`src/rtl/note_spawner.sv`:
```
// note_spawner: game-side consumer of the level selection handshake.
// Latches the difficulty when level_valid is first seen, derives a spawn
// period and note count, then issues that many spawn requests on a
// valid/ready interface, each carrying an LFSR-chosen lane.
//
// Ports:
//   clk          system clock, rising edge
//   rst          synchronous active-high reset, highest priority
//   level_valid  selection complete (level signal)
//   level        {hard, mid, easy} one-hot, sampled on the capture edge
//   spawn_ready  downstream accepts the pending spawn
//   spawn_valid  spawn request pending
//   spawn_lane   lane 0-3 of the pending note
//   spawn_index  note number 0..total-1
//   active       run in progress (WAIT or SPAWN)
//   done         all notes handed off, sticky until rst
//   level_error  invalid level code captured, sticky until rst
module note_spawner #(
    parameter logic [15:0] BASE_PERIOD = 16'd50000,
    parameter logic [7:0]  LFSR_SEED   = 8'hA5
) (
    input  logic       clk,
    input  logic       rst,
    input  logic       level_valid,
    input  logic [2:0] level,
    input  logic       spawn_ready,
    output logic       spawn_valid,
    output logic [1:0] spawn_lane,
    output logic [4:0] spawn_index,
    output logic       active,
    output logic       done,
    output logic       level_error
);

    typedef enum logic [1:0] {IDLE, WAIT, SPAWN, DONE} state_t;

    localparam logic [15:0] P_EASY = BASE_PERIOD;
    localparam logic [15:0] P_MID  = BASE_PERIOD >> 1;
    localparam logic [15:0] P_HARD = BASE_PERIOD >> 2;

    state_t      state;
    logic [15:0] period;
    logic [15:0] timer;
    logic [4:0]  count;
    logic [4:0]  total;
    logic [7:0]  lfsr;

    logic [15:0] sel_period;
    logic [4:0]  sel_total;
    logic        sel_ok;
    logic [4:0]  count_next;

    // x^8+x^6+x^5+x^4+1, shift left, feedback into bit 0
    function automatic logic [7:0] lfsr_step(input logic [7:0] s);
        return {s[6:0], s[7] ^ s[5] ^ s[4] ^ s[3]};
    endfunction

    // Decode the level code; anything that is not exactly one-hot is rejected.
    always_comb begin
        sel_period = P_EASY;
        sel_total  = 5'd8;
        sel_ok     = 1'b1;
        case (level)
            3'b001: begin
                sel_period = P_EASY;
                sel_total  = 5'd8;
            end
            3'b010: begin
                sel_period = P_MID;
                sel_total  = 5'd12;
            end
            3'b100: begin
                sel_period = P_HARD;
                sel_total  = 5'd16;
            end
            default: sel_ok = 1'b0;
        endcase
    end

    assign count_next = count + 5'd1;

    always_ff @(posedge clk) begin
        if (rst) begin
            state       <= IDLE;
            period      <= 16'd0;
            timer       <= 16'd0;
            count       <= 5'd0;
            total       <= 5'd0;
            lfsr        <= LFSR_SEED;
            spawn_valid <= 1'b0;
            spawn_lane  <= 2'd0;
            spawn_index <= 5'd0;
            active      <= 1'b0;
            done        <= 1'b0;
            level_error <= 1'b0;
        end else begin
            case (state)
                IDLE: begin
                    // A captured bad code locks out further captures until rst.
                    if (level_valid && !level_error) begin
                        if (sel_ok) begin
                            state  <= WAIT;
                            period <= sel_period;
                            total  <= sel_total;
                            timer  <= sel_period - 16'd1;
                            count  <= 5'd0;
                            active <= 1'b1;
                        end else begin
                            level_error <= 1'b1;
                        end
                    end
                end
                WAIT: begin
                    if (timer == 16'd0) begin
                        state       <= SPAWN;
                        spawn_valid <= 1'b1;
                        spawn_lane  <= lfsr[1:0];
                        spawn_index <= count;
                    end else begin
                        timer <= timer - 16'd1;
                    end
                end
                SPAWN: begin
                    // spawn_valid is always high here, so ready alone is the handshake.
                    // The timer is not reloaded until the handshake, so stalls push
                    // every later spawn back.
                    if (spawn_ready) begin
                        spawn_valid <= 1'b0;
                        count       <= count_next;
                        lfsr        <= lfsr_step(lfsr);
                        if (count_next == total) begin
                            state  <= DONE;
                            active <= 1'b0;
                            done   <= 1'b1;
                        end else begin
                            state <= WAIT;
                            timer <= period - 16'd1;
                        end
                    end
                end
                DONE: begin
                    state <= DONE;
                end
                default: state <= IDLE;
            endcase
        end
    end

endmodule

```
`config.mk`:
```
export PLATFORM = asap7
export DESIGN_NAME = note_spawner
export DESIGN_NICKNAME = d
export VERILOG_FILES = /design/src/rtl/note_spawner.sv
export SDC_FILE = /design/constraint.sdc
export NUM_CORES = 1
export LEC_CHECK = 0
export ABC_AREA = 1
export ABC_CLOCK_PERIOD_IN_PS = 940
export BUFFER_PORTS_ARGS = -buffer_cell BUFx2_ASAP7_75t_R
export CORE_UTILIZATION = 40
export CORNER = TC
export CTS_CLUSTER_DIAMETER = 15
export DETAILED_ROUTE_END_ITERATION = 7
export PLACE_DENSITY = 0.65
export SLEW_MARGIN = 20
export SYNTH_ARGS = -nofsm -noshare
export SYNTH_HDL_FRONTEND = slang
export SYNTH_SLANG_ARGS = --single-unit
```
`constraint.sdc`:
```
# times in ps, capacitances in fF
create_clock -name clk -period 940 [get_ports clk]
set_clock_uncertainty 20 [all_clocks]
set_input_delay 0 -clock clk [delete_from_list [all_inputs] [get_ports clk]]
set_output_delay 0 -clock clk [all_outputs]
set_load 2 [all_outputs]
```
`asap7_excerpts/config.mk`:
```
# Excerpt of asap7/config.mk
# A value set with ?= is a default, which the design's own settings replace.
export DONT_USE_CELLS          = *x1p*_ASAP7* *xp*_ASAP7*
export DONT_USE_CELLS          += SDF* ICG*
export MIN_ROUTING_LAYER       ?= M2
export MIN_CLK_ROUTING_LAYER   ?= M4
export MAX_ROUTING_LAYER       ?= M7
```
`asap7_excerpts/tech.lef`:
```
# Excerpt of asap7/lef/asap7_tech_1x_201209.lef
LAYER M2
  TYPE ROUTING ;
  DIRECTION HORIZONTAL ;
  WIDTH 0.018 ;
  PITCH 0.045 0.036 ;
END M2
LAYER M3
  TYPE ROUTING ;
  DIRECTION VERTICAL ;
  PITCH 0.036 ;
  WIDTH 0.018 ;
END M3
LAYER M4
  TYPE ROUTING ;
  DIRECTION HORIZONTAL ;
  PITCH 0.048 ;
  WIDTH 0.024 ;
END M4
LAYER M5
  TYPE ROUTING ;
  DIRECTION VERTICAL ;
  PITCH 0.048 ;
  WIDTH 0.024 ;
END M5
LAYER M6
  TYPE ROUTING ;
  DIRECTION HORIZONTAL ;
  PITCH 0.064 ;
  WIDTH 0.032 ;
END M6
LAYER M7
  TYPE ROUTING ;
  DIRECTION VERTICAL ;
  PITCH 0.064 ;
  WIDTH 0.032 ;
  TYPE ROUTING ;
  DIRECTION VERTICAL ;
END M7
# Excerpt of asap7/lef/asap7sc7p5t_28_R_1x_220121a.lef
SITE asap7sc7p5t
  CLASS CORE ;
  SIZE 0.054 BY 0.270 ;
END asap7sc7p5t
```
`asap7_excerpts/setRC.tcl`:
```
# Excerpt of asap7/setRC.tcl
# kohm/um and fF/um, for estimates until the routed wires are extracted.
set_layer_rc -layer M2 -resistance 4.62311E-02 -capacitance 1.84542E-01
set_layer_rc -layer M3 -resistance 3.63251E-02 -capacitance 1.53955E-01
set_layer_rc -layer M4 -resistance 2.03083E-02 -capacitance 1.89434E-01
set_layer_rc -layer M5 -resistance 1.93005E-02 -capacitance 1.71593E-01
set_layer_rc -layer M6 -resistance 1.18619E-02 -capacitance 1.76146E-01
set_layer_rc -layer M7 -resistance 1.25311E-02 -capacitance 1.47030E-01
set_wire_rc -signal -resistance 3.23151E-02 -capacitance 1.73323E-01
set_wire_rc -clock -resistance 5.13971E-02 -capacitance 1.44549E-01
```
`asap7_excerpts/cells.lib`:
```
/* An excerpt, not the whole library; the values are those that the flow read. Cells: for some kinds
   of gate, the type with the most instances after synthesis of the first run. Some cells of the
   worst setup path after layout of the first run are included. Delay tables are given for some arcs
   of that path, cut to the rows and columns near its slews and loads. Where several tables fit an
   arc's edges, the slowest sets its delay; tables that set no delay on this path are left out. The
   other tables are samples, cut to their first index points. All files have the units and
   conditions of the first. Everything else is left out. */
/* asap7/lib/NLDM/asap7sc7p5t_AO_RVT_TT_nldm_211120.lib.gz */
library (asap7sc7p5t_AO_RVT_TT_nldm_211120) {
  delay_model : table_lookup;
  capacitive_load_unit (1,ff);
  leakage_power_unit : "1pW";
  time_unit : "1ps";
  voltage_unit : "1V";
  nom_temperature : 25;
  nom_voltage : 0.7;
  operating_conditions (PVT_0P7V_25C) {
    process : 1;
    temperature : 25;
    voltage : 0.7;
  }
  lu_table_template (delay_template_7x7_x1) {
    variable_1 : input_net_transition;
    variable_2 : total_output_net_capacitance;
  }
  cell (AOI21x1_ASAP7_75t_R) {
    area : 0.11664;
    pin (Y) {
      direction : output;
      function : "(!A1 * !B) + (!A2 * !B)";
      max_capacitance : 23.04;
      timing () {
        related_pin : "A2";
        timing_sense : negative_unate;
        timing_type : combinational;
        cell_fall (delay_template_7x7_x1) {
          index_1 ("5, 10, 20, 40");
          index_2 ("0.72, 1.44, 2.88");
          values ( \
            "7.811, 9.91174, 14.0489", \
            "9.02455, 11.1392, 15.2868", \
            "10.9649, 13.3614, 17.7008", \
            "13.8808, 16.7794, 21.8327" \
          );
        }
      }
      timing () {
        related_pin : "B";
        timing_sense : negative_unate;
        timing_type : combinational;
        when : "(A1 * !A2)";
        cell_rise (delay_template_7x7_x1) {
          index_1 ("20, 40, 80");
          index_2 ("0.36, 0.72, 1.44, 2.88, 5.76, 11.52, 23.04");
          values ( \
            "13.0771, 14.8806, 17.9231, 23.5692, 34.8207, 57.2122, 101.641", \
            "16.8376, 19.17, 23.2923, 30.0869, 41.5055, 63.7484, 108.211", \
            "21.7051, 24.8988, 30.3837, 39.5375, 54.1464, 77.5279, 121.396" \
          );
        }
      }
    }
    pin (A1) {
      direction : input;
      capacitance : 1.11252;
    }
    pin (A2) {
      direction : input;
      capacitance : 0.963289;
    }
    pin (B) {
      direction : input;
      capacitance : 1.13437;
    }
  }
}
/* asap7/lib/NLDM/asap7sc7p5t_INVBUF_RVT_TT_nldm_220122.lib.gz */
library (asap7sc7p5t_INVBUF_RVT_TT_nldm_211120) {
  lu_table_template (delay_template_7x7_x1) {
    variable_1 : input_net_transition;
    variable_2 : total_output_net_capacitance;
  }
  cell (INVx1_ASAP7_75t_R) {
    area : 0.04374;
    leakage_power () {
      value : 51.1588;
    }
    pin (Y) {
      direction : output;
      function : "!A";
      max_capacitance : 46.08;
    }
    pin (A) {
      direction : input;
      capacitance : 0.619928;
    }
  }
  cell (INVx2_ASAP7_75t_R) {
    area : 0.05832;
    pin (Y) {
      direction : output;
      function : "!A";
      max_capacitance : 92.16;
      timing () {
        related_pin : "A";
        timing_sense : negative_unate;
        timing_type : combinational;
        cell_rise (delay_template_7x7_x1) {
          index_1 ("20, 40");
          index_2 ("1.44, 2.88");
          values ( \
            "11.0707, 14.8192", \
            "14.8689, 20.0835" \
          );
        }
      }
    }
    pin (A) {
      direction : input;
      capacitance : 1.19281;
    }
  }
}
/* asap7/lib/NLDM/asap7sc7p5t_OA_RVT_TT_nldm_211120.lib.gz */
library (asap7sc7p5t_OA_RVT_TT_nldm_211120) {
  lu_table_template (delay_template_7x7_x1) {
    variable_1 : input_net_transition;
    variable_2 : total_output_net_capacitance;
  }
  cell (OAI21x1_ASAP7_75t_R) {
    area : 0.11664;
    pin (Y) {
      direction : output;
      function : "(!A1 * !A2) + (!B)";
      max_capacitance : 46.08;
      timing () {
        related_pin : "B";
        timing_sense : negative_unate;
        timing_type : combinational;
        when : "(!A1 * A2)";
        cell_fall (delay_template_7x7_x1) {
          index_1 ("20, 40");
          index_2 ("2.88, 5.76");
          values ( \
            "19.373, 27.5656", \
            "25.0625, 34.3845" \
          );
        }
      }
    }
    pin (A1) {
      direction : input;
      capacitance : 1.1124;
    }
    pin (A2) {
      direction : input;
      capacitance : 0.952497;
    }
    pin (B) {
      direction : input;
      capacitance : 1.25069;
    }
  }
}
/* asap7/lib/NLDM/asap7sc7p5t_SEQ_RVT_TT_nldm_220123.lib */
library (asap7sc7p5t_SEQ_RVT_TT_nldm_220123) {
  lu_table_template (delay_template_7x7) {
    variable_1 : input_net_transition;
    variable_2 : total_output_net_capacitance;
  }
  power_lut_template (passive_power_template_7x1) {
    variable_1 : input_transition_time;
  }
  cell (DFFHQNx1_ASAP7_75t_R) {
    area : 0.2916;
    leakage_power () {
      value : 229.737;
    }
    pin (QN) {
      direction : output;
      function : "IQN";
      max_capacitance : 46.08;
      timing () {
        related_pin : "CLK";
        timing_sense : non_unate;
        timing_type : rising_edge;
        cell_fall (delay_template_7x7) {
          index_1 ("10, 20, 40");
          index_2 ("2.88, 5.76, 11.52, 23.04");
          values ( \
            "60.6831, 73.1098, 93.7363, 131.906", \
            "63.9543, 76.3841, 97.0178, 135.181", \
            "69.5821, 82.014, 102.663, 140.816" \
          );
        }
      }
    }
    pin (CLK) {
      direction : input;
      capacitance : 0.474736;
      internal_power () {
        when : "(!D * !QN)";
        fall_power (passive_power_template_7x1) {
          index_1 ("5, 10, 20");
          values ( \
            "0.573837, 0.570405, 0.564506" \
          );
        }
      }
    }
    pin (D) {
      direction : input;
      capacitance : 0.558822;
    }
    ff (IQN,IQNN) {
      clocked_on : "CLK";
      next_state : "!D";
    }
  }
}
/* asap7/lib/NLDM/asap7sc7p5t_SIMPLE_RVT_TT_nldm_211120.lib.gz */
library (asap7sc7p5t_SIMPLE_RVT_TT_nldm_211120) {
  lu_table_template (delay_template_7x7_x1) {
    variable_1 : input_net_transition;
    variable_2 : total_output_net_capacitance;
  }
  power_lut_template (power_template_7x7_x1) {
    variable_1 : input_transition_time;
    variable_2 : total_output_net_capacitance;
  }
  cell (NAND2x1_ASAP7_75t_R) {
    area : 0.08748;
    leakage_power () {
      value : 91.2355;
    }
    pin (Y) {
      direction : output;
      function : "(!A) + (!B)";
      max_capacitance : 46.08;
      internal_power () {
        related_pin : "B";
        rise_power (power_template_7x7_x1) {
          index_1 ("5, 10, 20");
          index_2 ("0.72, 1.44, 2.88");
          values ( \
            "0.193895, 0.201608, 0.207855", \
            "0.186267, 0.19231, 0.1993", \
            "0.178721, 0.183319, 0.190284" \
          );
        }
      }
    }
    pin (A) {
      direction : input;
      capacitance : 0.990183;
    }
    pin (B) {
      direction : input;
      capacitance : 0.990331;
    }
  }
  cell (NAND2x2_ASAP7_75t_R) {
    area : 0.1458;
    pin (Y) {
      direction : output;
      function : "(!A) + (!B)";
      max_capacitance : 92.16;
      timing () {
        related_pin : "A";
        timing_sense : negative_unate;
        timing_type : combinational;
        cell_rise (delay_template_7x7_x1) {
          index_1 ("80, 160, 320");
          index_2 ("11.52, 23.04");
          values ( \
            "58.3173, 81.7271", \
            "80.5302, 110.895", \
            "111.403, 153.341" \
          );
        }
      }
    }
    pin (A) {
      direction : input;
      capacitance : 1.92205;
    }
    pin (B) {
      direction : input;
      capacitance : 2.03952;
    }
  }
  cell (NOR2x1_ASAP7_75t_R) {
    area : 0.08748;
    pin (Y) {
      direction : output;
      function : "(!A * !B)";
      max_capacitance : 46.08;
      timing () {
        related_pin : "B";
        timing_sense : negative_unate;
        timing_type : combinational;
        cell_fall (delay_template_7x7_x1) {
          index_1 ("80, 160");
          index_2 ("0.72, 1.44, 2.88");
          values ( \
            "20.1884, 25.9605, 35.1044", \
            "26.9752, 34.8514, 47.2917" \
          );
        }
      }
    }
    pin (A) {
      direction : input;
      capacitance : 1.00136;
    }
    pin (B) {
      direction : input;
      capacitance : 1.01718;
    }
  }
}
```
# --- Word level (Yosys, flattened, before mapping) ---
# Index checks and enable logic that the tools add are counted.
word_totals:
  register_bits: 63
  output_inout_bits: 11
classes:
  n_bitwise: 4
  reduce_logical: 18
  n_addsub: 4
  n_eq_ne: 14
  n_mux: 27
ops:
  columns: ["op", "count"]
  rows:
  - ["2-to-1 mux 16 bit", 5]
  - ["one-hot mux 16 bit (3 select lines)", 1]
  - ["subtractor 16 x 1 -> 16 bit (second input constant)", 3]
  - ["one-hot mux 16 bit (2 select lines)", 1]
  - ["one-hot mux 5 bit (2 select lines)", 2]
  - ["zero test 16 bit", 1]
  - ["2-to-1 mux 5 bit", 3]
  - ["!= test 2 bit (second input constant)", 7]
  - ["AND reduction 3 bit", 4]
  - ["2-to-1 mux 2 bit", 5]
  - ["one-hot mux 2 bit (4 select lines)", 1]
  - ["AND reduction 4 bit", 2]
  - ["2-to-1 mux 1 bit", 7]
  - ["AND reduction 6 bit", 1]
  - ["adder 5 x 1 -> 5 bit (second input constant)", 1]
  - ["equality test 5 bit", 1]
  - ["AND reduction 5 bit", 1]
  - ["equality test 2 bit (second input constant)", 2]
  - ["one-hot mux 1 bit (2 select lines)", 2]
  - ["AND reduction 2 bit", 2]
  - ["nonzero test 2 bit", 2]
  - ["equality test 3 x 1 -> 1 bit (second input constant)", 1]
  - ["equality test 3 x 2 -> 1 bit (second input constant)", 1]
  - ["equality test 3 bit (second input constant)", 1]
  - ["8 further kinds", 10]

# --- Longest topological paths before layout ---
# Gate-level depths: netlist of the first run.
depth:
  word_depth: 6
  mapped_depth: 13

# --- Least setup slack after synthesis of the first run ---
# OpenSTA, ideal clock, no wires.
synth_path:
  kind: "register to register"
  startpoint: "register state[1]"
  endpoint: "register timer[5]"
  required_ps: 899.8
  t_arrival_ps: 295.6
  slack_ps: 604.2
  path_stages_with_launch: 11
  n_path_buf: 0
  setup_ps: 20.2
  period_less_slack_ps: 335.8
  path_cell_list: "DFFHQNx1 -> INVx3 -> NOR2x2 -> NAND2x1 -> NAND2x1 -> NOR2x2 -> NAND3x2 -> NOR2x1 -> XOR2x2 -> NOR2x1 -> NOR2x2"
synth_between:
  elab_chain_len: 3
  elab_cells_between_ends: 11
  cone_classes: "eq/ne (7); mux (1); reduce/logical (3)"
synth_rtl:
  columns: ["item", "line", "text"]
  rows:
  - ["start: declaration", "41", "state_t state;"]
  - ["start signal: assignment", "84", "state <= IDLE;"]
  - ["start signal: assignment", "102", "state <= WAIT;"]
  - ["start signal: assignment", "115", "state <= SPAWN;"]
  - ["equality test 2 bit, or another cell as far along", "97", "case (state)"]
  - ["!= test 2 bit (no source line) or nonzero test 3 bit (tied branches)", null, null]
  - ["AND reduction 6 bit (no source line)", null, null]
  - ["end signal: assignment", "105", "timer <= sel_period - 16'd1;"]
  - ["end signal: assignment", "120", "timer <= timer - 16'd1;"]
  - ["end signal: assignment", "137", "timer <= period - 16'd1;"]
  - ["end: declaration", "43", "logic [15:0] timer;"]
# Parallel ways exist; a longest one is shown, timed or not.
# A chain may end at the register's enable or synchronous reset.

# --- Worst setup path in the final report of the first run ---
layout_path:
  startpoint: "register state[0]"
  endpoint: "register timer[9]"
# The elaborated chain is that of the path after synthesis.

# --- Cells and area after synthesis of the first run, for the excerpt's cell types ---
synth_cell_usage:
  columns: ["cell", "count", "total_area_um2"]
  rows:
  - ["INVx1", 59, 2.581]
  - ["NAND2x1", 56, 4.899]
  - ["DFFHQNx1", 48, 13.997]
  - ["NOR2x1", 43, 3.762]
  - ["AOI21x1", 37, 4.316]
  - ["OAI21x1", 27, 3.149]
  - ["INVx2", 8, 0.467]
  - ["NAND2x2", 7, 1.021]
  - ["types not in the excerpt (22)", 141, 17.015]
  - ["total", 426, 51.205]

# --- Slew, load and delay along the final worst setup path of the first run ---
# Loads are pin plus wire capacitance. Wire resistance can move a delay away from a plain table lookup.
layout_path_start:
  kind: "register to register"
  launch_clock_arrival_ps: 58.2
layout_path_arcs:
  columns: ["cell", "arc", "edges", "input_wire_delay_ps", "in_slew_ps", "fanout", "load_fF", "cell_delay_ps"]
  rows:
  - ["DFFHQNx1", "CLK to QN", "rise to fall", 0.0, 30.3, 7, 10.27, 95.2]
  - ["NAND2x2", "A to Y", "fall to rise", 0.5, 86.3, 13, 15.18, 66.5]
  - ["NOR2x1", "B to Y", "rise to fall", 0.9, 88.9, 1, 0.66, 20.4]
  - ["INVx1", "A to Y", "fall to rise", 0.0, 21.7, 2, 2.56, 20.3]
  - ["OAI21x1", "B to Y", "rise to fall", 0.2, 27.5, 3, 3.66, 23.7]
  - ["INVx2", "A to Y", "fall to rise", 0.4, 32.3, 2, 2.17, 15.7]
  - ["AOI21x1", "A2 to Y", "rise to fall", 0.2, 18.1, 1, 1.23, 12.2]
  - ["AOI21x1", "B to Y", "fall to rise", 0.1, 20.3, 14, 16.61, 74.9]
  - ["OAI21x1", "A2 to Y", "rise to fall", 3.6, 157.5, 1, 1.45, 27.6]
  - ["AOI21x1", "B to Y", "fall to rise", 0.2, 33.8, 1, 0.63, 17.3]
layout_capture:
  t_arrival_ps: 438.3
  required_ps: 966.2
  slack_ps: 528.0

==> results of run 1 <==
[state kept, by name, indices dropped and copies added, names as in the netlist]
name / count
done: 1
spawn_lane: 2
level_error: 1
spawn_valid: 1
count: 5
active: 1
timer: 16
spawn_index: 5
lfsr: 8
state: 2
period: 6
[path summary, 6_finish.rpt]
kind                  from   endpoint  cells past startpoint
setup / recovery  state[0]   timer[9]                      9
hold / removal    level[1]  period[5]                      6
setup reg to reg  state[0]   timer[9]                      9
hold reg to reg    lfsr[6]    lfsr[7]                      1
[worst reg2reg max path: cells and delay by family (launching register included)]
kind	cells	stage delay, ps
compound gates	5	160
flops	1	95
simple gates	2	88
buf+inv	2	37
[metrics by stage]
step           hold WS (ps)  setup slack, ps
3_5_place_dp           18.4              529
6_report               2.85              528
3_3_place_gp           18.1              539
5_1_grt                5.36              510
2_1_floorplan         -10.8              604
4_1_cts                2.66              527
[timing repair]
item                      CTS  global route
setup buffers               0             0
hold endpoints to repair   17             0
resized for setup           0             0
hold buffers               19             0
[logic make-up after synthesis]
family / synth area share
AOI/OAI and AO/OA: 0.267
xor gates and xnor gates: 0.0447
buffers and inverters: 0.0942
DFF: 0.273
and+or+nand+nor: 0.321
[layout by cell type (no fill, tap or decap)]
| master | count |
|---|---|
| OAI22x1 | 8 |
| BUFx3 | 1 |
| INVx4 | 1 |
| NAND2x1 | 56 |
| NAND3x1 | 10 |
| NAND3x2 | 1 |
| AO21x1 | 23 |
| OA21x2 | 11 |
| OAI21x1 | 27 |
| OR3x1 | 3 |
| AND2x2 | 10 |
| AND4x1 | 1 |
| XNOR2x2 | 3 |
| AND3x1 | 4 |
| INVx1 | 59 |
| NOR3x1 | 4 |
| INVx2 | 8 |
| INVx3 | 3 |
| BUFx2 | 36 |
| CKINVDCx5p33 | 1 |
| NAND2x2 | 7 |
| AOI22x1 | 5 |
| XOR2x2 | 8 |
| DFFHQNx1 | 48 |
| AOI21x1 | 37 |
| XOR2x1 | 3 |
| OA211x2 | 10 |
| BUFx4 | 5 |
| NOR2x2 | 18 |
| NOR2x1 | 43 |
[layer usage]
layer | track usage | part of all wire | vias to the layer above
M1 | - | - | 1407
M2 | 0.153 | 0.41 | 1824
M3 | 0.140 | 0.51 | 123
M4 | 0.0152 | 0.062 | 14
M5 | 0.00928 | 0.012 | 0
M6 | 0 | 0 | 0
M7 | 0 | 0 | -
[cells in the mapped netlist (all sizes together) (5+ instances only)]
cell type and n:
OA211 10, AOI21 37, AND2 10, INV 69, XOR2 11, OAI22 8
NOR2 61, DFFHQN 48, OA21 11, BUF 17, OAI21 27, NAND3 11
AOI22 5, AO21 23, NAND2 63
[cell type report]
| class | count | area, um^2 |
|---|---|---|
| tap | 82 | 2.39 |
| fill | 655 | 69.3 |
| clock inverter | 3 | 0.467 |
| multi-input combinational | 292 | 32.4 |
| clock buffer | 5 | 0.510 |
| inverter | 69 | 3.21 |
| timing repair buffer | 37 | 2.71 |
| sequential | 48 | 14.0 |
[report_power, final]
group	switching [mW]	internal, mW	total (mW)
Clock	0.0217	0.0114	0.0331
Sequential	0.0155	0.0834	0.0990
Combinational	0.110	0.0611	0.171
==> out/results.ini, run 1 <==
[placement]
dp.cells=509
port_buffers=17
dp_hpwl_um=718
globalplace.congestion=0.542
postPlaceCellArea_um2=53.3

[critical_path]
start_kind=register
crit_top_cell=AOI21x1
crit_family=compound AO/OA/AOI/OAI gates
max_stage_delay_ps=95
cp.required_ps=966
rrSetupSlack_ps=528
end_kind=register
cp_cell_sequence=NAND2x2 > NOR2x1 > INVx1 > OAI21x1 > INVx2 > AOI21x1 > AOI21x1 > OAI21x1 > AOI21x1
crit_buf_inv=2
path_class=reg -> reg
cp_max_fo=14
cp_slowest_cell=DFFHQNx1
crit_arrival_ps=438

[cts]
ctsLongestPathBuffers=2
clk_latency_ps=60
path_clk_slew_ps=31
root_buffer=BUFx4
cts_made_buffers=5
h-tree-depth=2
cts_tree=done
cts.sinks=48

[sta]
hold_violations=0
period_share=0.438
tns_ps=0
finalCriticalPeriod_ps=412
rsz0062_at_grt=false
fmax_mhz=2430
slew_viol_final=0
finalSetupViolations=0
max_slew_margin=0.451
tightest_slew_ps=176

[floorplan]
die-area_um2=177
fp-row-count=41
io_pins=18
core_area_um2=125
die_w_um=13.3
fp.dieH_um=13.3
start_util=0.410

[global_route]
overflow=0
grt_pass1_wl_um=1530
grt_pass1_vias=3233
grt_max_degree=23
grtUsageTotal=0.0656

[job]
maxCapViolCount=0

[logic_synthesis]
yosys.cell_types.count=30
synth_top_cell_area_share=0.273
synthArstFlopShare=0
ys_warn_count=1
synth_ff_type=DFFHQNx1
synth_area_per_cell_um2=0.120
synth_nets=433
synth_largest_area_cell=DFFHQNx1
ys_seq_area_frac=0.273
netlist_top_cells_area=DFFHQNx1 27%, NAND2x1 9.6%, AOI21x1 8.4%, NOR2x1 7.3%, OAI21x1 6.2%
ys_ff_latch=48
syn_inst=426
netlist_area_um2=51.2

[hold_path]
hold_class=in -> reg

[routing]
ant_nets=0
routed_wirelength_um=917
remaining_drc_errors=0
drt-m2-wl_um=380
drtPass1Iterations=2
wl_m4_um=57
wl_m3_um=468
via_per_inst=6.28
initialDrtViolationCount=44
wl_per_cell_um=1.71
vias=3368

[finish]
final_area_um2=55.7
final_util=0.446
nets=460
diodes=0
drive_gt1_frac=0.271
syn_to_final_growth_pct=8.71
finalNonFillerCells=536

[status]
status=completed

[power]
powerDensity_nw_per_um2=5440
finalPower_mw=0.303
power_leakage_nw=45.7
ir_drop_uv=1990

(Power assumes the default switching activity.)
==> run 2: changes to the inputs <==
--- a/config.mk
+++ b/config.mk
@@ -6,13 +6,13 @@
 export NUM_CORES = 1
 export LEC_CHECK = 0
 export ABC_AREA = 1
-export ABC_CLOCK_PERIOD_IN_PS = 940
+export ABC_CLOCK_PERIOD_IN_PS = 330
 export BUFFER_PORTS_ARGS = -buffer_cell BUFx2_ASAP7_75t_R
 export CORE_UTILIZATION = 40
 export CORNER = TC
 export CTS_CLUSTER_DIAMETER = 15
 export DETAILED_ROUTE_END_ITERATION = 7
-export PLACE_DENSITY = 0.65
+export PLACE_DENSITY = 0.67
 export SLEW_MARGIN = 20
 export SYNTH_ARGS = -nofsm -noshare
 export SYNTH_HDL_FRONTEND = slang
==> constraint.sdc (replaced) <==
# times in ps, capacitances in fF
create_clock -name clk -period 330 [get_ports clk]
set_clock_uncertainty 20 [all_clocks]
set_input_delay 0 -clock clk [delete_from_list [all_inputs] [get_ports clk]]
set_output_delay 0 -clock clk [all_outputs]
set_load 2 [all_outputs]
==> out/results.ini, run 2 (same netlist as run 1, synthesis figures left out) <==
[status]
status=finished, violations left
violations=negative setup slack

[sta]
tightest_slew_ps=122
finalSetupViolations=4
fmax_mhz=3010
hold_violations=0
period_share=1.01
tns_ps=-7.61
slew_viol_final=0
finalCriticalPeriod_ps=333
max_slew_margin=0.617
finalWorstSetupSlack_ps=-2.62
rsz0062_at_grt=true

[routing]
remaining_drc_errors=0
via_per_inst=6.21
ant_nets=0
routed_wirelength_um=980
vias=3672
drtPass1Iterations=3
initialDrtViolationCount=28
wl_per_cell_um=1.66

[power]
p_sw_frac=0.456
internal_power_mw=0.536
seqPwrFrac=0.275
pwr-share-comb=0.626
powerDensity_nw_per_um2=16100
clockPowerShare=0.099
ir_drop_uv=6950
power.switching_mw=0.449
power_leakage_nw=56.4

[finish]
final_util=0.490
regMostFlops=timer
largest_register_ffs=16
diodes=0
drive_gt1_frac=0.361
top_regs=timer: 16 flops, lfsr: 8 flops, period: 6 flops
nets=515
fillers=636
final_common_cell=INVx1
finalNonFillerCells=591
layout_common_cells=58 x INVx1, 54 x NAND2x1, 47 x DFFHQNx1
syn_to_final_growth_pct=19.6

[cts]
cts_tree=done
root_buffer=BUFx4
path_clk_slew_ps=27
cts_made_buffers=5
ctsLongestPathBuffers=2
cts.sinks=48
h-tree-depth=2
clk_latency_ps=60

[global_route]
grt_pass1_wl_um=1610
grtUsageTotal=0.0697
overflow=0
grt_pass1_vias=3353
grt_max_degree=19

[hold_path]
min_to=state[1]
min_from=spawn_ready
hold_class=in -> reg
holdPathStages=7

[floorplan]
fp-row-count=41
io_pins=18
start_util=0.410
die_w_um=13.3
die-area_um2=177
core_area_um2=125
fp.dieH_um=13.3

[critical_path]
cp.required_ps=360
end_kind=register
start_kind=register
path_class=reg -> reg
crit_arrival_ps=362
r2r_cells=8
cp_slowest_cell=DFFHQNx2
cp_cell_sequence=XOR2x2 > NOR2x2 > NOR2x2 > NAND3x2 > NOR2x1 > XOR2x2 > NOR2x2 > NOR2x2
max_stage_delay_ps=79
regToRegStartpoint=state[1]
crit_top_cell=NOR2x2
cp_max_fo=7
rrSetupSlack_ps=-3
reg2reg_to=timer[5]

[placement]
globalplace.congestion=0.543
dp_hpwl_um=752
dp.cells=545
port_buffers=17

[job]
maxCapViolCount=0

==> run 2: worst max-delay path, delay by kind of cell (launching register included) <==
| family | cells | cell delay (ps) |
|---|---|---|
| AND/OR/NAND/NOR | 6 | 124 |
| XOR/XNOR | 2 | 95 |
| flip-flops | 1 | 79 |
==> run 2: power groups by stage <==
| stage | sequential [mW] | clock (mW) | combinational (mW) |
|---|---|---|---|
| floorplan | 0.279 | 0 | 0.461 |
| global placement | 0.279 | 0 | 0.557 |
| detailed placement | 0.279 | 0 | 0.561 |
| CTS | 0.271 | 0.0992 | 0.571 |
| global route | 0.274 | 0.104 | 0.645 |
| finish | 0.271 | 0.0972 | 0.616 |
==> run 2: timing repair <==
| action | 4_1_cts | 5_1_grt |
|---|---|---|
| endpoints found under the setup margin | 10 | 17 |
| hold endpoints to repair | 24 | 0 |
| hold buffers | 18 | 0 |
| setup buffers | 3 | 17 |
| pin swaps | 8 | 20 |
| resized for setup | 1 | 6 |
==> run 2: routing by layer <==
metal	up-vias	routed length (um)	track usage
M6	0	0	0
M4	15	74	0.0145
M1	1517	-	-
M5	0	14	0.0130
M2	1984	404	0.169
M3	156	487	0.141
M7	-	0	0
==> run 2: area by class of cell <==
cell class                      count  area, um^2  area share
Sequential cell                    48        14.0       0.229
Clock buffer                        6       0.627      0.0102
Tap cell                           82        2.39      0.0391
Multi-Input combinational cell    292        32.6       0.533
Inverter                           69        3.22      0.0526
Timing Repair Buffer               92        8.18       0.134
Clock inverter                      2       0.175     0.00286
==> run 2: how the worst max path moves through the flow <==
stage	from	endpoint	slack, ps	cells after the start
final	state[1]	timer[5]	-3	8
after global routing	state[0]	timer[6]	-12	9
after CTS	state[1]	timer[11]	0.2	10
after detailed placement	state[1]	timer[14]	-6	9
after global placement	state[1]	timer[6]	-6	8
after floorplan	state[1]	timer[8]	3	10
==> run 2: metrics by stage <==
stage	worst slack [ps]	power [mW]	hold WS, ps	instance area, um^2
2_1_floorplan	2.90	0.739	-10.8	51.2
3_3_place_gp	-5.65	0.835	17.6	56.9
3_5_place_dp	-5.72	0.840	18.0	56.9
4_1_cts	0.177	0.941	2.40	59.3
5_1_grt	-12.1	1.02	6.82	61.2
6_report	-2.62	0.984	3.43	61.2
==> run 3: changes to the inputs <==
--- a/config.mk
+++ b/config.mk
@@ -10,8 +10,10 @@
 export BUFFER_PORTS_ARGS = -buffer_cell BUFx2_ASAP7_75t_R
 export CORE_UTILIZATION = 40
 export CORNER = TC
+export CTS_BUF_LIST = BUFx8_ASAP7_75t_R
 export CTS_CLUSTER_DIAMETER = 15
 export DETAILED_ROUTE_END_ITERATION = 7
+export GPL_ROUTABILITY_DRIVEN = 1
 export PLACE_DENSITY = 0.67
 export SLEW_MARGIN = 20
 export SYNTH_ARGS = -nofsm -noshare
==> out/results.ini, run 3 (same netlist as run 1, synthesis figures left out) <==
[routing]
dr.max_layer_used=M5
wl_m4_um=62
via_per_inst=6.31
routed_wirelength_um=988
drtPass1Iterations=2
remaining_drc_errors=0
ant_nets=0
wl_per_cell_um=1.69
initialDrtViolationCount=37
wl_m3_um=505
drt-m2-wl_um=407
vias=3683

[global_route]
grt_max_degree=19
grt_pass1_wl_um=1610
overflow=0
grtUsageTotal=0.0695
grt_pass1_vias=3363

[placement]
dp.cells=545
dp_hpwl_um=752
globalplace.congestion=0.543
port_buffers=17
preCtsSetupSlack_ps=-5.72

[critical_path]
crit_arrival_ps=356
path_class=reg -> reg
max_stage_delay_ps=76
end_kind=register
cp_slowest_cell=DFFHQNx2
crit_top_cell=NOR2x2
start_kind=register
cp.required_ps=357
cp_cell_sequence=XOR2x2 > NOR2x2 > NOR2x2 > NAND3x2 > NOR2x2 > XOR2x1 > NOR2x1 > NOR2x2
r2r_cells=8
cp_max_fo=7

[sta]
rsz0062_at_grt=true
period_share=0.998
tightest_slew_ps=122
finalWorstSetupSlack_ps=0.803
fmax_mhz=3040
slew_viol_final=0
hold_violations=0
max_slew_margin=0.619
finalSetupViolations=0
finalCriticalPeriod_ps=329
tns_ps=0

[finish]
drive_gt1_frac=0.353
final_util=0.489
fillers=628
finalNonFillerCells=584
regMostFlops=timer
layout_common_cells=58 x INVx1, 53 x NAND2x1, 47 x DFFHQNx1
syn_to_final_growth_pct=19.4
final_common_cell=INVx1
top_regs=timer: 16 flops, lfsr: 8 flops, period: 6 flops
diodes=0
nets=508
largest_register_ffs=16

[floorplan]
core_area_um2=125
die_w_um=13.3
fp-row-count=41
die-area_um2=177
start_util=0.410
io_pins=18
fp.dieH_um=13.3

[hold_path]
hold_class=in -> reg
holdPathStages=6

[power]
ir_drop_uv=7490
power_leakage_nw=56.7
powerDensity_nw_per_um2=16400
finalPower_mw=1.00

[cts]
path_clk_slew_ps=19
ctsLongestPathBuffers=2
h-tree-depth=2
root_buffer=BUFx8
cts_made_buffers=5
cts_tree=done
clk_latency_ps=50
cts.sinks=48

[status]
status=completed

[job]
maxCapViolCount=0

## run 3: cell count changes in the layout (fill, tap and decap cells not counted)
cell	before	now
BUFx2	35	29
BUFx3	46	45
BUFx4	5	0
BUFx4f	1	0
BUFx8	0	6
NAND2x1	54	53
NAND2x2	9	10
NOR2x1	41	42
NOR2x2	20	19
## run 3: timing repair
item,CTS,global route
hold buffers,12,0
endpoints found under the setup margin,6,15
pin swaps,2,27
setup buffers,4,15
hold endpoints to repair,15,0
gates resized for setup,0,8
## run 3: path summary, 6_finish.rpt
check                           slack [ps]     endpoint        start
worst max-delay path                   0.8     timer[6]     state[1]
worst min-delay path                     8  level_error  level_valid
worst max register to register         0.8     timer[6]     state[1]
worst min register to register          34      lfsr[7]      lfsr[6]
## run 3: critical path: cells and delay by family, from the launching register on
family	cells	cell delay, ps
and+or+nand+nor	6	138
xor gates and xnor gates	2	87
DFF	1	76
## run 3: power by group
part	total (mW)	switching (mW)	leakage (nW)	internal (mW)
logic	0.601	0.351	44.4	0.250
registers	0.272	0.0334	10.7	0.239
clock network	0.128	0.0632	1.64	0.0652
## run 3: per-stage QoR
step	area [um^2]	hold slack (ps)
6_report	61.1	7.92
2_1_floorplan	51.2	-10.8
3_3_place_gp	56.9	17.6
5_1_grt	61.1	9.06
3_5_place_dp	56.9	18.0
4_1_cts	59.3	6.84
## run 3: metal layers
layer,track usage,vias up
M2,0.166,2035
M3,0.144,132
M6,0,0
M5,0.0123,0
M4,0.0145,13
M1,-,1503
M7,0,-
## run 3: final cells by class
cell class | count | area (um^2) | area share
Clock inverter | 2 | 0.175 | 0.00286
Tap cell | 82 | 2.39 | 0.0391
Multi-Input combinational cell | 292 | 32.6 | 0.534
Timing Repair Buffer | 85 | 7.65 | 0.125
Clock buffer | 6 | 1.05 | 0.0172
Inverter | 69 | 3.22 | 0.0527
Sequential cell | 48 | 14.0 | 0.229
